===== src/rtl/dtcm_arb_if.sv =====
// Requester-side bus of the data TCM arbiter: one request channel plus its
// grant and read-response return path. The requester drives through the
// master modport; the arbiter sits on the slave modport.
interface dtcm_arb_if;
    logic        req;
    logic [31:0] addr;
    logic [3:0]  wen;
    logic [31:0] wdata;
    logic        gnt;
    logic        rvalid;
    logic [31:0] rdata;

    modport master (
        output req, addr, wen, wdata,
        input  gnt, rvalid, rdata
    );

    modport slave (
        input  req, addr, wen, wdata,
        output gnt, rvalid, rdata
    );
endinterface


===== src/rtl/dtcm_arb.sv =====
// dtcm_arb: two-requester arbiter in front of a single-port 1024x32 data TCM.
// Port C (load/store unit) has priority over port D (DMA/debug). The TCM
// returns read data one cycle after the address; the arbiter remembers which
// port issued the read and raises only that port's rvalid.
// Optional build macro DTCM_ARB_AGE_EN: adds an aging counter that forces a
// D grant after D has been refused MAX_WAIT cycles, so D cannot starve.
// Without the macro, C priority is strict. MAX_WAIT is legal in 1..15.
module dtcm_arb #(
    parameter int unsigned MAX_WAIT = 8
) (
    input  logic        clk,
    input  logic        rst_n,
    dtcm_arb_if.slave   c,
    dtcm_arb_if.slave   d,
    output logic [31:0] m_addr,
    output logic [3:0]  m_wen,
    output logic [31:0] m_wdata,
    input  logic [31:0] m_rdata
);

    logic c_gnt;
    logic d_gnt;
    logic force_hit;        // a forced D grant is due this cycle
    logic rsel_c_reg;
    logic rsel_c_next;
    logic rsel_d_reg;
    logic rsel_d_next;

`ifdef DTCM_ARB_AGE_EN
    localparam logic [3:0] MAX_WAIT_CNT = 4'(MAX_WAIT);

    logic [3:0] wait_cnt_reg;
    logic [3:0] wait_cnt_next;
    logic       force_d_reg;
    logic       force_d_next;

    // Forcing only matters while D still asks; a dropped request lets C through.
    assign force_hit = force_d_reg && d.req;

    // Aging: count refused D cycles, arm the force once the limit is reached.
    always_comb begin
        wait_cnt_next = wait_cnt_reg;
        force_d_next  = force_d_reg;
        if (d_gnt) begin
            wait_cnt_next = 4'd0;
            force_d_next  = 1'b0;
        end else if (d.req) begin
            if (wait_cnt_reg != MAX_WAIT_CNT) begin
                wait_cnt_next = wait_cnt_reg + 4'd1;
            end else begin
                force_d_next = 1'b1;
            end
        end else if (force_d_reg) begin
            wait_cnt_next = 4'd0;
            force_d_next  = 1'b0;
        end
    end

    // Aging state registers.
    always_ff @(posedge clk or negedge rst_n) begin
        if (!rst_n) begin
            wait_cnt_reg <= 4'd0;
            force_d_reg  <= 1'b0;
        end else begin
            wait_cnt_reg <= wait_cnt_next;
            force_d_reg  <= force_d_next;
        end
    end
`else
    assign force_hit = 1'b0;
`endif

    // Grant: C first unless D is being forced through, otherwise D.
    always_comb begin
        c_gnt = c.req && !force_hit;
        d_gnt = d.req && !c_gnt;
    end

    // TCM drive: granted port's request; idle cycles issue a harmless read.
    always_comb begin
        m_addr  = c.addr;
        m_wen   = 4'b0000;
        m_wdata = 32'd0;
        if (c_gnt) begin
            m_wen   = c.wen;
            m_wdata = c.wdata;
        end else if (d_gnt) begin
            m_addr  = d.addr;
            m_wen   = d.wen;
            m_wdata = d.wdata;
        end
    end

    // Response steering: note which port owns next cycle's read data.
    always_comb begin
        rsel_c_next = c_gnt && (c.wen == 4'b0000);
        rsel_d_next = d_gnt && (d.wen == 4'b0000);
    end

    // Response select registers; reset drops any read in flight.
    always_ff @(posedge clk or negedge rst_n) begin
        if (!rst_n) begin
            rsel_c_reg <= 1'b0;
            rsel_d_reg <= 1'b0;
        end else begin
            rsel_c_reg <= rsel_c_next;
            rsel_d_reg <= rsel_d_next;
        end
    end

    assign c.gnt    = c_gnt;
    assign d.gnt    = d_gnt;
    assign c.rvalid = rsel_c_reg;
    assign d.rvalid = rsel_d_reg;
    assign c.rdata  = m_rdata;
    assign d.rdata  = m_rdata;

endmodule


===== src/flat_wrapper.sv =====
// flat-port wrapper written by rule: the top's interface ports become plain ports
module dtcm_arb_flat 
#(
    parameter int unsigned MAX_WAIT = 8
)
  (clk, rst_n, m_addr, m_wen, m_wdata, m_rdata, c_req, c_addr, c_wen, c_wdata, c_gnt, c_rvalid, c_rdata, d_req, d_addr, d_wen, d_wdata, d_gnt, d_rvalid, d_rdata);
  dtcm_arb_if c_i ();
  dtcm_arb_if d_i ();
  input  logic clk;
  input  logic rst_n;
  output logic [31:0] m_addr;
  output logic [3:0] m_wen;
  output logic [31:0] m_wdata;
  input  logic [31:0] m_rdata;
  input wire logic [$bits(c_i.req)-1:0] c_req;
  input wire logic [$bits(c_i.addr)-1:0] c_addr;
  input wire logic [$bits(c_i.wen)-1:0] c_wen;
  input wire logic [$bits(c_i.wdata)-1:0] c_wdata;
  output wire logic [$bits(c_i.gnt)-1:0] c_gnt;
  output wire logic [$bits(c_i.rvalid)-1:0] c_rvalid;
  output wire logic [$bits(c_i.rdata)-1:0] c_rdata;
  input wire logic [$bits(d_i.req)-1:0] d_req;
  input wire logic [$bits(d_i.addr)-1:0] d_addr;
  input wire logic [$bits(d_i.wen)-1:0] d_wen;
  input wire logic [$bits(d_i.wdata)-1:0] d_wdata;
  output wire logic [$bits(d_i.gnt)-1:0] d_gnt;
  output wire logic [$bits(d_i.rvalid)-1:0] d_rvalid;
  output wire logic [$bits(d_i.rdata)-1:0] d_rdata;
  assign c_i.req = c_req;
  assign c_i.addr = c_addr;
  assign c_i.wen = c_wen;
  assign c_i.wdata = c_wdata;
  assign c_gnt = c_i.gnt;
  assign c_rvalid = c_i.rvalid;
  assign c_rdata = c_i.rdata;
  assign d_i.req = d_req;
  assign d_i.addr = d_addr;
  assign d_i.wen = d_wen;
  assign d_i.wdata = d_wdata;
  assign d_gnt = d_i.gnt;
  assign d_rvalid = d_i.rvalid;
  assign d_rdata = d_i.rdata;
  dtcm_arb #(.MAX_WAIT(MAX_WAIT)) u_core (.clk(clk), .rst_n(rst_n), .c(c_i), .d(d_i), .m_addr(m_addr), .m_wen(m_wen), .m_wdata(m_wdata), .m_rdata(m_rdata));
endmodule

===== config.mk =====
export PLATFORM = asap7
export DESIGN_NAME = dtcm_arb_flat
export DESIGN_NICKNAME = d
export VERILOG_FILES = /design/src/rtl/dtcm_arb_if.sv /design/src/rtl/dtcm_arb.sv /design/src/flat_wrapper.sv
export SDC_FILE = /design/constraint.sdc
export NUM_CORES = 1
export LEC_CHECK = 0
export BUFFER_PORTS_ARGS = -buffer_cell BUFx4_ASAP7_75t_R
export CORE_ASPECT_RATIO = 0.7
export CORE_MARGIN = 1.5
export CORE_UTILIZATION = 29
export CORNER = BC
export CTS_CLUSTER_SIZE = 10
export DETAILED_ROUTE_END_ITERATION = 12
export GPL_ROUTABILITY_DRIVEN = 0
export PLACE_DENSITY_LB_ADDON = 0.3
export SYNTH_ARGS = -nofsm -noshare
export SYNTH_HDL_FRONTEND = slang
export SYNTH_SLANG_ARGS = --single-unit

===== constraint.sdc =====
# times in ps, capacitances in fF
create_clock -name clk -period 118 [get_ports clk]
set_input_delay 5.9 -clock clk [delete_from_list [all_inputs] [get_ports clk]]
set_output_delay 5.9 -clock clk [all_outputs]
set_load 5 [all_outputs]

## After elaboration in Yosys (flattened, before gate mapping)

Index checks and enable logic that the tools add are counted.

| storage, ports and cells | value |
|---|---|
| output and inout port bits | 136 |
| logic and storage cells | 14 |
| input bits | 172 |
| register bits after elaboration | 2 |

| operators by class | value |
|---|---|
| reduce and logical (&&, ||, !) cells | 6 |
| mux-type cells | 6 |

Operators by type and width:

| operator | number |
|---|---|
| 2-to-1 mux 32 bit | 4 |
| zero test 4 bit | 2 |
| 2-to-1 mux 4 bit | 2 |
| logical AND 1 bit | 3 |
| zero test 1 bit | 1 |

## Logic depth before layout (Yosys ltp)

Gate-level depths: netlist of the first run.

| logic depth | value |
|---|---|
| depth after elaboration | 4 |
| gate-level depth with buffers | 6 |
| gate-level depth less buffers | 4 |

## Worst setup path after synthesis of the first run

No wires, ideal clock.

| timing path | value |
|---|---|
| path kind | input -> register |
| from | input port c_req |
| to | register u_core.rsel_c_reg, in the netlist u_core.c.rvalid |
| data arrival time | 87.1 ps |
| cell stages on the path | 6 |
| setup slack | 16.2 ps |
| library setup time | 14.6 ps |
| path through | BUFx6f > INVx5 > BUFx12f > BUFx12f > OR5x1 > INVx2 |

| between the ends | value |
|---|---|
| cells in the longest elaborated chain, start to end | 1 |

RTL lines:

| what | RTL line | source |
|---|---|---|
| start, declared | flat_wrapper.sv:15 | `input wire logic [$bits(c_i.req)-1:0] c_req;` |
| logical AND 1 bit | dtcm_arb.sv:96 | `rsel_c_next = c_gnt && (c.wen == 4'b0000);` |
| net u_core.rsel_c_next | dtcm_arb.sv:25 | `logic rsel_c_next;` |
| end signal, assigned | dtcm_arb.sv:106 | `rsel_c_reg <= rsel_c_next;` |
| end, declared | dtcm_arb.sv:24 | `logic rsel_c_reg;` |

The timed path passes the listed nets, and every way through them passes these cells.

## Final worst setup path of the first run

| timing path | value |
|---|---|
| from | input port c_req |
| to | output port m_addr[19] |

| between the ends | value |
|---|---|
| cells in the longest elaborated chain, start to end | 4 |

RTL lines:

| what | RTL line | source |
|---|---|---|
| zero test 1 bit | dtcm_arb.sv:76 | `d_gnt = d.req && !c_gnt;` |
| logical AND 1 bit | dtcm_arb.sv:76 |  |
| 2-to-1 mux 32 bit | dtcm_arb.sv:87 | `end else if (d_gnt) begin` |
| 2-to-1 mux 32 bit * | dtcm_arb.sv:84 | `if (c_gnt) begin` |
| end, declared | flat_wrapper.sv:11 | `output logic [31:0] m_addr;` |

Every way passes the cells marked *; elsewhere a longest branch is shown, timed or not.

==> impl_results.md, run 1 <==
- Outcome: finished, final reports clean
- Nets@finish: 551
- DP Cell Count: 420
- Total design power: 651 uW
- Area of the multi-input gates: 12.6 um^2
- Worst slew pin tran: 56.3 ps
- Final Core Density: 57.7%
- Max VDD drop: 3630 uV
- PD cells: 16500 nW/um^2
- Ys Warns: 1
- Cell Rows: 25
- Worst slew margin: 82.4%
- Setup WS post-layout: 0.0253 ps
- IO Pins: 308
- Post-Route WL: 1.02 mm
- Final Hold Viols: 0
- First-pass GRT wire length: 1.49 mm
- Post-DRT Antenna Nets: 0
- HP Class: in -> async
- Synth unique cells: 17
- CTS tree: done
- Number of synthesized register bits: 2
- Max-cap viol count: 0
- Post-DP HPWL: 895 um
- Die Wd: 13.1 um
- GRT Total Usage: 8.79%
- CTS buffer count: 3
- Largest net degree at the start of global routing: 38
- First-pass DRT Iterations: 3
- Number of port buffers: 211
- Crit-path max FO: 13
- M3 Wirelength: 334 um
- Initial Util: 30.5%
- Max Fclk: 8.48 GHz
- Worst Setup Path Type: in -> out
- GRT overflow: 0
- Die Y: 10.1 um
- Tmin final: 118 ps
- Mapped Area: 20.8 um^2
- Ratio of cells with drive above 1 in the final layout: 71.4%
- Layout fillers: 401
- RSZ-0062 raised after global routing: yes
- Core outline area: 68.2 um^2
- Syn avg cell area: 0.0909 um^2
- Worst EP arrival: 112 ps
- CP startpoint kind: input port
- Worst hold slack: 2.00 ps
- Critical path required time: 112 ps
- Clk sinks: 2
- Clock Tree Buf Depth: 2
- M2 wire length: 315 um
- Final setup fails: 0
- Leakage power: 26.7 nW
- # DRC: 0
- DP Worst Slack: -0.359 ps
- Vias: 2788
- Vias in the first global route: 2746
- Clk slew on worst S/H paths: 5 ps
- Seq/Total Area, Yosys: 3.64%
- Synth Instances: 229
- Slew Limit Fails: 0
- Routed WL per cell: 2.38 um
- H-tree levels: 1
- Reg area: 0.758 um^2
- Ant diodes: 0
- Die Footprint: 132 um^2
- Critical Path End Type: output port
- Root Buffer: BUFx2
- Routed vias/inst: 6.53
- Non-filler instance count after layout: 427
- Final period utilization: 100%
- Initial DRC count: 46
- Layout area overhead: 89.1%
- M4 routed WL: 204 um
## synthesized netlist by cell type
cell type / instances / share of area [%]
INVx2: 2 / 0.56
OR5x1: 1 / 0.56
NAND2x2: 1 / 0.70
AO21x1: 31 / 13
AND3x1: 63 / 26
OR4x1: 1 / 0.49
BUFx3: 1 / 0.42
DFFASRHQNx1: 2 / 3.6
AO21x2: 32 / 16
AO22x1: 5 / 3.2
TIEHIx1: 1 / 0.21
BUFx2: 77 / 27
NOR2x1: 1 / 0.42
INVx1: 2 / 0.42
BUFx6f: 6 / 4.2
INVx5: 1 / 0.49
BUFx12f: 2 / 2.5
## layer usage
layer	vias to the layer above	global-route usage (%)	part of all wire, %
M2	1270	15.5	31
M6	0	2.48	2.8
M7	-	0	0
M5	58	5.68	13
M4	148	9.00	20
M1	1030	-	-
M3	282	12.6	33
## cell usage in the layout (no fill, tap or decap), types with 2 or more instances in the layout
cell type	n
AO21x1	31
BUFx3	7
BUFx4	196
TIEHIx1	2
INVx1	2
DFFASRHQNx1	2
BUFx6f	8
AND3x1	63
AO21x2	32
BUFx4f	17
BUFx2	5
AO22x1	5
## state kept, by name, indices dropped and copies added, names as in the netlist
register         cells
u_core.c.rvalid      1
u_core.d.rvalid      1
## what timing repair did
| item | CTS | global route |
|---|---|---|
| pin swaps | 0 | 1 |
| setup buffers | 0 | 1 |
| cloned | 0 | 1 |
| hold endpoints to repair | 2 | 0 |
| resized for setup | 1 | 20 |
| hold buffers | 2 | 0 |
| setup endpoints to repair | 1 | 46 |
## worst max-delay path, stage by stage
cell	delay, ps
BUFx4	19
INVx5	9
BUFx3	22
AND3x1	21
AO21x1	12
BUFx4	21
## how the worst max path moves through the flow
| stage | start | cells past startpoint | to |
|---|---|---|---|
| after global routing | c_req | 6 | m_addr[30] |
| after CTS | c_req | 6 | m_addr[5] |
| after detailed placement | d_req | 5 | m_addr[5] |
| after floorplan | c_req | 6 | u_core.c.rvalid |
| final | c_req | 6 | m_addr[19] |
| after global placement | d_req | 5 | m_addr[23] |
## metrics by stage
| stage | cell area [um^2] | setup TNS [ps] |
|---|---|---|
| after floorplan | 20.8 | 0 |
| after global placement | 38.5 | 0 |
| after detailed placement | 38.5 | -0.359 |
| after CTS | 38.9 | 0 |
| after global routing | 39.4 | -65.8 |
| final | 39.4 | 0 |
## where the power goes
group,internal [mW],switching [mW]
logic,0.345,0.244
registers,0.0149,0.0000898
clock network,0.0332,0.0136
## layout make-up
class	count	area share [%]
tap	50	3.71
timing repair buffer	230	60.8
clock buffer	3	0.556
tie	2	0.222
sequential	2	1.93
inverter	5	0.815
multi-input combinational	135	32.0
## cell families after synthesis
| family | synth area share (%) |
|---|---|
| AO/OA/AOI/OAI | 31.9 |
| buffers and inverters | 35.6 |
| flip-flops | 3.64 |
| AND/OR/NAND/NOR | 28.7 |
| other | 0.210 |
(Power assumes the default switching activity.)
==> inputs of run 2 (changes only) <==
--- a/config.mk
+++ b/config.mk
@@ -14,6 +14,7 @@
 export DETAILED_ROUTE_END_ITERATION = 12
 export GPL_ROUTABILITY_DRIVEN = 0
 export PLACE_DENSITY_LB_ADDON = 0.3
+export REMOVE_ABC_BUFFERS = 1
 export SYNTH_ARGS = -nofsm -noshare
 export SYNTH_HDL_FRONTEND = slang
 export SYNTH_SLANG_ARGS = --single-unit
==> impl_results.md, run 2 (synthesis gave the netlist of run 1 again) <==
- Outcome: complete, but fails checks
- Failing checks: setup timing
- Setup TNS Final: -4.60 ps
- HP Class: in -> async
- Worst hold slack: 1.94 ps
- IO Pins: 308
- Max VDD drop: 5080 uV
- Max Fclk: 8.39 GHz
- PD cells: 16600 nW/um^2
- Largest net degree at the start of global routing: 38
- Switch Pwr: 257 uW
- Final setup fails: 6
- Setup WS post-layout: -1.19 ps
- CTS buffer count: 3
- Ant diodes: 0
- Sequential share of power: 2.3%
- First-pass DRT Iterations: 3
- CTS tree: done
- Core outline area: 68.2 um^2
- # DRC: 0
- Commonest non-fill, non-tap cell in the layout: BUFx4
- Slew Limit Fails: 0
- Most frequent cells in the layout: BUFx4 (204), AND3x1 (63), AO21x2 (32)
- GRT Total Usage: 11.1%
- Routed vias/inst: 6.72
- Routed WL per cell: 3.04 um
- Clk sinks: 2
- Leakage power: 26.7 nW
- Initial DRC count: 41
- Max-cap viol count: 0
- Nets@finish: 550
- Clock network power share: 7.3%
- Switch share: 39.5%
- Post-DP HPWL: 1.17 mm
- Critical path required time: 112 ps
- Worst EP arrival: 113 ps
- RSZ-0062 raised after global routing: yes
- Crit-path max FO: 21
- CP startpoint kind: input port
- Post-Route WL: 1.30 mm
- M2 wire length: 323 um
- Critical Path End Type: output port
- Tmin final: 119 ps
- Die Wd: 13.1 um
- Pint: 393 uW
- Final period utilization: 101%
- M3 Wirelength: 325 um
- Post-DRT Antenna Nets: 0
- Layout area overhead: 88.6%
- Logic gate share of total power: 90.4%
- Final Hold Viols: 0
- Ratio of cells with drive above 1 in the final layout: 71.3%
- Vias in the first global route: 2919
- Worst slew margin: 87.9%
- Worst Setup Path Type: in -> out
- Die Y: 10.1 um
- M4 routed WL: 360 um
- Number of port buffers: 211
- Total design power: 650 uW
- Root Buffer: BUFx2
- First-pass GRT wire length: 1.76 mm
- Vias: 2864
- GRT overflow: 0
- Worst slew pin tran: 38.7 ps
- Cell Rows: 25
- Die Footprint: 132 um^2
- Initial Util: 30.5%
- Clock Tree Buf Depth: 2
- H-tree levels: 1
- Clk slew on worst S/H paths: 6 ps
==> run 2: cell types whose count changed in the layout (fill, tap and decap cells not counted), sizes merged <==
cell / change
BUF: -1
==> run 2: critical path, cell delays in order <==
cell and delay, ps:
BUFx4 19, INVx5 10, BUFx6f 19, AND3x1 21, AO21x1 11, BUFx4 21
==> run 2: per-layer routing <==
layer	GRT usage (%)	vias to the layer above	share of wire, %
M2	15.5	1237	25
M7	0.815	-	0.62
M3	12.0	319	25
M5	9.78	37	17
M4	16.7	225	28
M6	5.19	18	4.7
M1	-	1028	-
==> run 2: path summary, 6_finish.rpt <==
kind | start | endpoint | slack [ps]
setup / recovery | c_req | m_addr[18] | -1
min in group clk | d_wen[2] | u_core.d.rvalid | 3
hold / removal | rst_n | u_core.c.rvalid | 2
max in group asynchronous | rst_n | u_core.d.rvalid | 105
==> run 2: area by class of cell <==
cell class / instances / area [um^2]
tie: 2 / 0.0875
inverter: 5 / 0.306
timing repair buffer: 229 / 23.8
clock buffer: 3 / 0.219
sequential: 2 / 0.758
fill: 398 / 28.9
multi-input combinational: 135 / 12.6
tap: 50 / 1.46
==> run 2: what timing repair did <==
item	4_1_cts	5_1_grt
setup buffers	0	0
pin swaps	0	1
endpoints found under the hold margin	2	0
gates resized for setup	1	14
cloned	0	2
hold buffers	2	0
setup endpoints to repair	16	38
==> run 2: stage by stage <==
step	setup slack, ps	util, %	std cells	area, um^2
after detailed placement	-3.10	56.4	419	38.4
after global placement	-2.02	56.4	419	38.4
after CTS	0.485	57.0	424	38.8
after global routing	-3.72	57.6	426	39.2
after floorplan	-30.4	-	144	13.7
final	-1.19	57.6	426	39.2
==> run 2: power groups by stage <==
| stage | Combinational [mW] | Sequential, mW | Clock, mW |
|---|---|---|---|
| after floorplan | 0.236 | 0.0151 | 0 |
| after global placement | 0.581 | 0.0151 | 0 |
| after detailed placement | 0.582 | 0.0151 | 0 |
| after CTS | 0.585 | 0.0150 | 0.0485 |
| after global routing | 0.606 | 0.0150 | 0.0509 |
| final | 0.588 | 0.0150 | 0.0477 |
==> inputs of run 3 (changes only) <==
--- a/config.mk
+++ b/config.mk
@@ -6,9 +6,11 @@
 export NUM_CORES = 1
 export LEC_CHECK = 0
 export BUFFER_PORTS_ARGS = -buffer_cell BUFx4_ASAP7_75t_R
+export CELL_PAD_IN_SITES_DETAIL_PLACEMENT = 1
+export CELL_PAD_IN_SITES_GLOBAL_PLACEMENT = 1
 export CORE_ASPECT_RATIO = 0.7
 export CORE_MARGIN = 1.5
-export CORE_UTILIZATION = 29
+export CORE_UTILIZATION = 16
 export CORNER = BC
 export CTS_CLUSTER_SIZE = 10
 export DETAILED_ROUTE_END_ITERATION = 12
==> impl_results.md, run 3 (synthesis gave the netlist of run 1 again) <==
- Outcome: finished, final reports clean
- Commonest non-fill, non-tap cell in the layout: BUFx4
- Cell Rows: 34
- Most frequent cells in the layout: BUFx4 (191), AND3x1 (63), AO21x2 (32)
- Routed vias/inst: 6.32
- CP startpoint kind: input port
- Initial DRC count: 55
- Critical Path End Type: output port
- M3 Wirelength: 356 um
- GRT Total Usage: 7.65%
- Worst slew margin: 87.2%
- M4 routed WL: 346 um
- Clock Tree Buf Depth: 2
- Worst slew pin tran: 40.9 ps
- Post-DP HPWL: 1.22 mm
- Nets@finish: 558
- Worst hold slack: 5.17 ps
- Vias: 2858
- Layout area overhead: 96.8%
- Core outline area: 125 um^2
- First-pass GRT wire length: 1.96 mm
- Slew Limit Fails: 0
- First-pass DRT Iterations: 3
- M2 wire length: 448 um
- Post-DRT Antenna Nets: 0
- IO Pins: 308
- Post-Route WL: 1.40 mm
- Die Footprint: 209 um^2
- Leakage power: 27.8 nW
- Cell Area, Placed: 39.1 um^2
- CTS tree: done
- Worst Setup Path Type: in -> out
- Die Y: 12.5 um
- CTS buffer count: 3
- Final Hold Viols: 0
- Largest net degree at the start of global routing: 38
- Worst EP arrival: 110 ps
- Ratio of cells with drive above 1 in the final layout: 71.9%
- HP Class: in -> async
- Final period utilization: 97.8%
- PD cells: 16900 nW/um^2
- H-tree levels: 1
- Ant diodes: 0
- # DRC: 0
- Crit-path max FO: 26
- Max VDD drop: 2570 uV
- Final setup fails: 0
- Max-cap viol count: 0
- Root Buffer: BUFx4
- RSZ-0062 raised after global routing: yes
- Initial Util: 16.7%
- Tmin final: 115 ps
- Critical path required time: 112 ps
- Vias in the first global route: 2987
- Routed WL per cell: 3.10 um
- Layout Cell Area excl Fill: 40.9 um^2
- Clk slew on worst S/H paths: 7 ps
- Die Wd: 16.6 um
- Clk sinks: 2
- Max Fclk: 8.66 GHz
- Number of port buffers: 211
- GRT overflow: 0
-- run 3: cell types whose count changed in the layout (fill, tap and decap cells not counted) --
| cell | delta |
|---|---|
| BUFx12f | +1 |
| BUFx2 | +2 |
| BUFx3 | +1 |
| BUFx4 | -13 |
| BUFx4f | +15 |
| BUFx6f | +1 |
| INVx4 | +1 |
| INVx5 | -1 |
| INVx6 | +1 |
-- run 3: final cells by class --
class	count	area [um^2]
clock buffers	3	0.306
inverters	5	0.321
multi-input cells	135	12.6
repair buffers	236	24.8
fillers	773	84.0
repair inverters	1	0.0875
flip-flops and latches	2	0.758
well taps	68	1.98
tie cells	2	0.0875
-- run 3: routing by layer --
layer | GRT usage [%] | vias up | part of all wire [%]
M7 | 0 | - | 0.071
M6 | 4.99 | 10 | 6.1
M5 | 4.35 | 66 | 12
M4 | 9.86 | 180 | 25
M3 | 8.74 | 308 | 25
M2 | 13.4 | 1250 | 32
M1 | - | 1044 | -
-- run 3: metrics by stage --
step           setup TNS, ps  cells  power (mW)  util, %  setup WS (ps)
2_1_floorplan           -171    144       0.251        -          -30.4
3_5_place_dp           -22.5    437       0.603     31.3          -3.15
3_3_place_gp           -12.4    437       0.602     31.3          -2.17
6_report                   0    452       0.692     32.8           2.58
4_1_cts                    0    451       0.693     32.5           2.22
5_1_grt                -26.7    452       0.714     32.8          -3.28
-- run 3: worst paths after layout --
kind,startpoint,to,slack [ps],cells after the start
min in group clk,d_wen[1],u_core.d.rvalid,7,4
worst min-delay path,rst_n,u_core.c.rvalid,5,4
max in group asynchronous,rst_n,u_core.d.rvalid,102,4
worst max-delay path,d_req,m_addr[24],3,5
-- run 3: power by group --
group          leakage, nW  internal [mW]  switching (mW)  total, mW
Clock                0.228         0.0599          0.0139     0.0738
Combinational         27.4          0.353           0.250      0.603
Sequential           0.201         0.0148       0.0000903     0.0149
-- run 3: critical path, cell delays in order --
cell and delay, ps:
BUFx4f 16, BUFx6f 20, AND3x1 18, AO21x1 15, BUFx4 21
-- run 3: repair_timing --
action                     in CTS  in global routing
hold buffers                    7                  0
gates cloned                    3                  0
hold endpoints to repair        4                  0
setup buffers                   1                  1
pin swaps                       4                  0
setup endpoints to repair      20                 32
resized for setup              13                 19
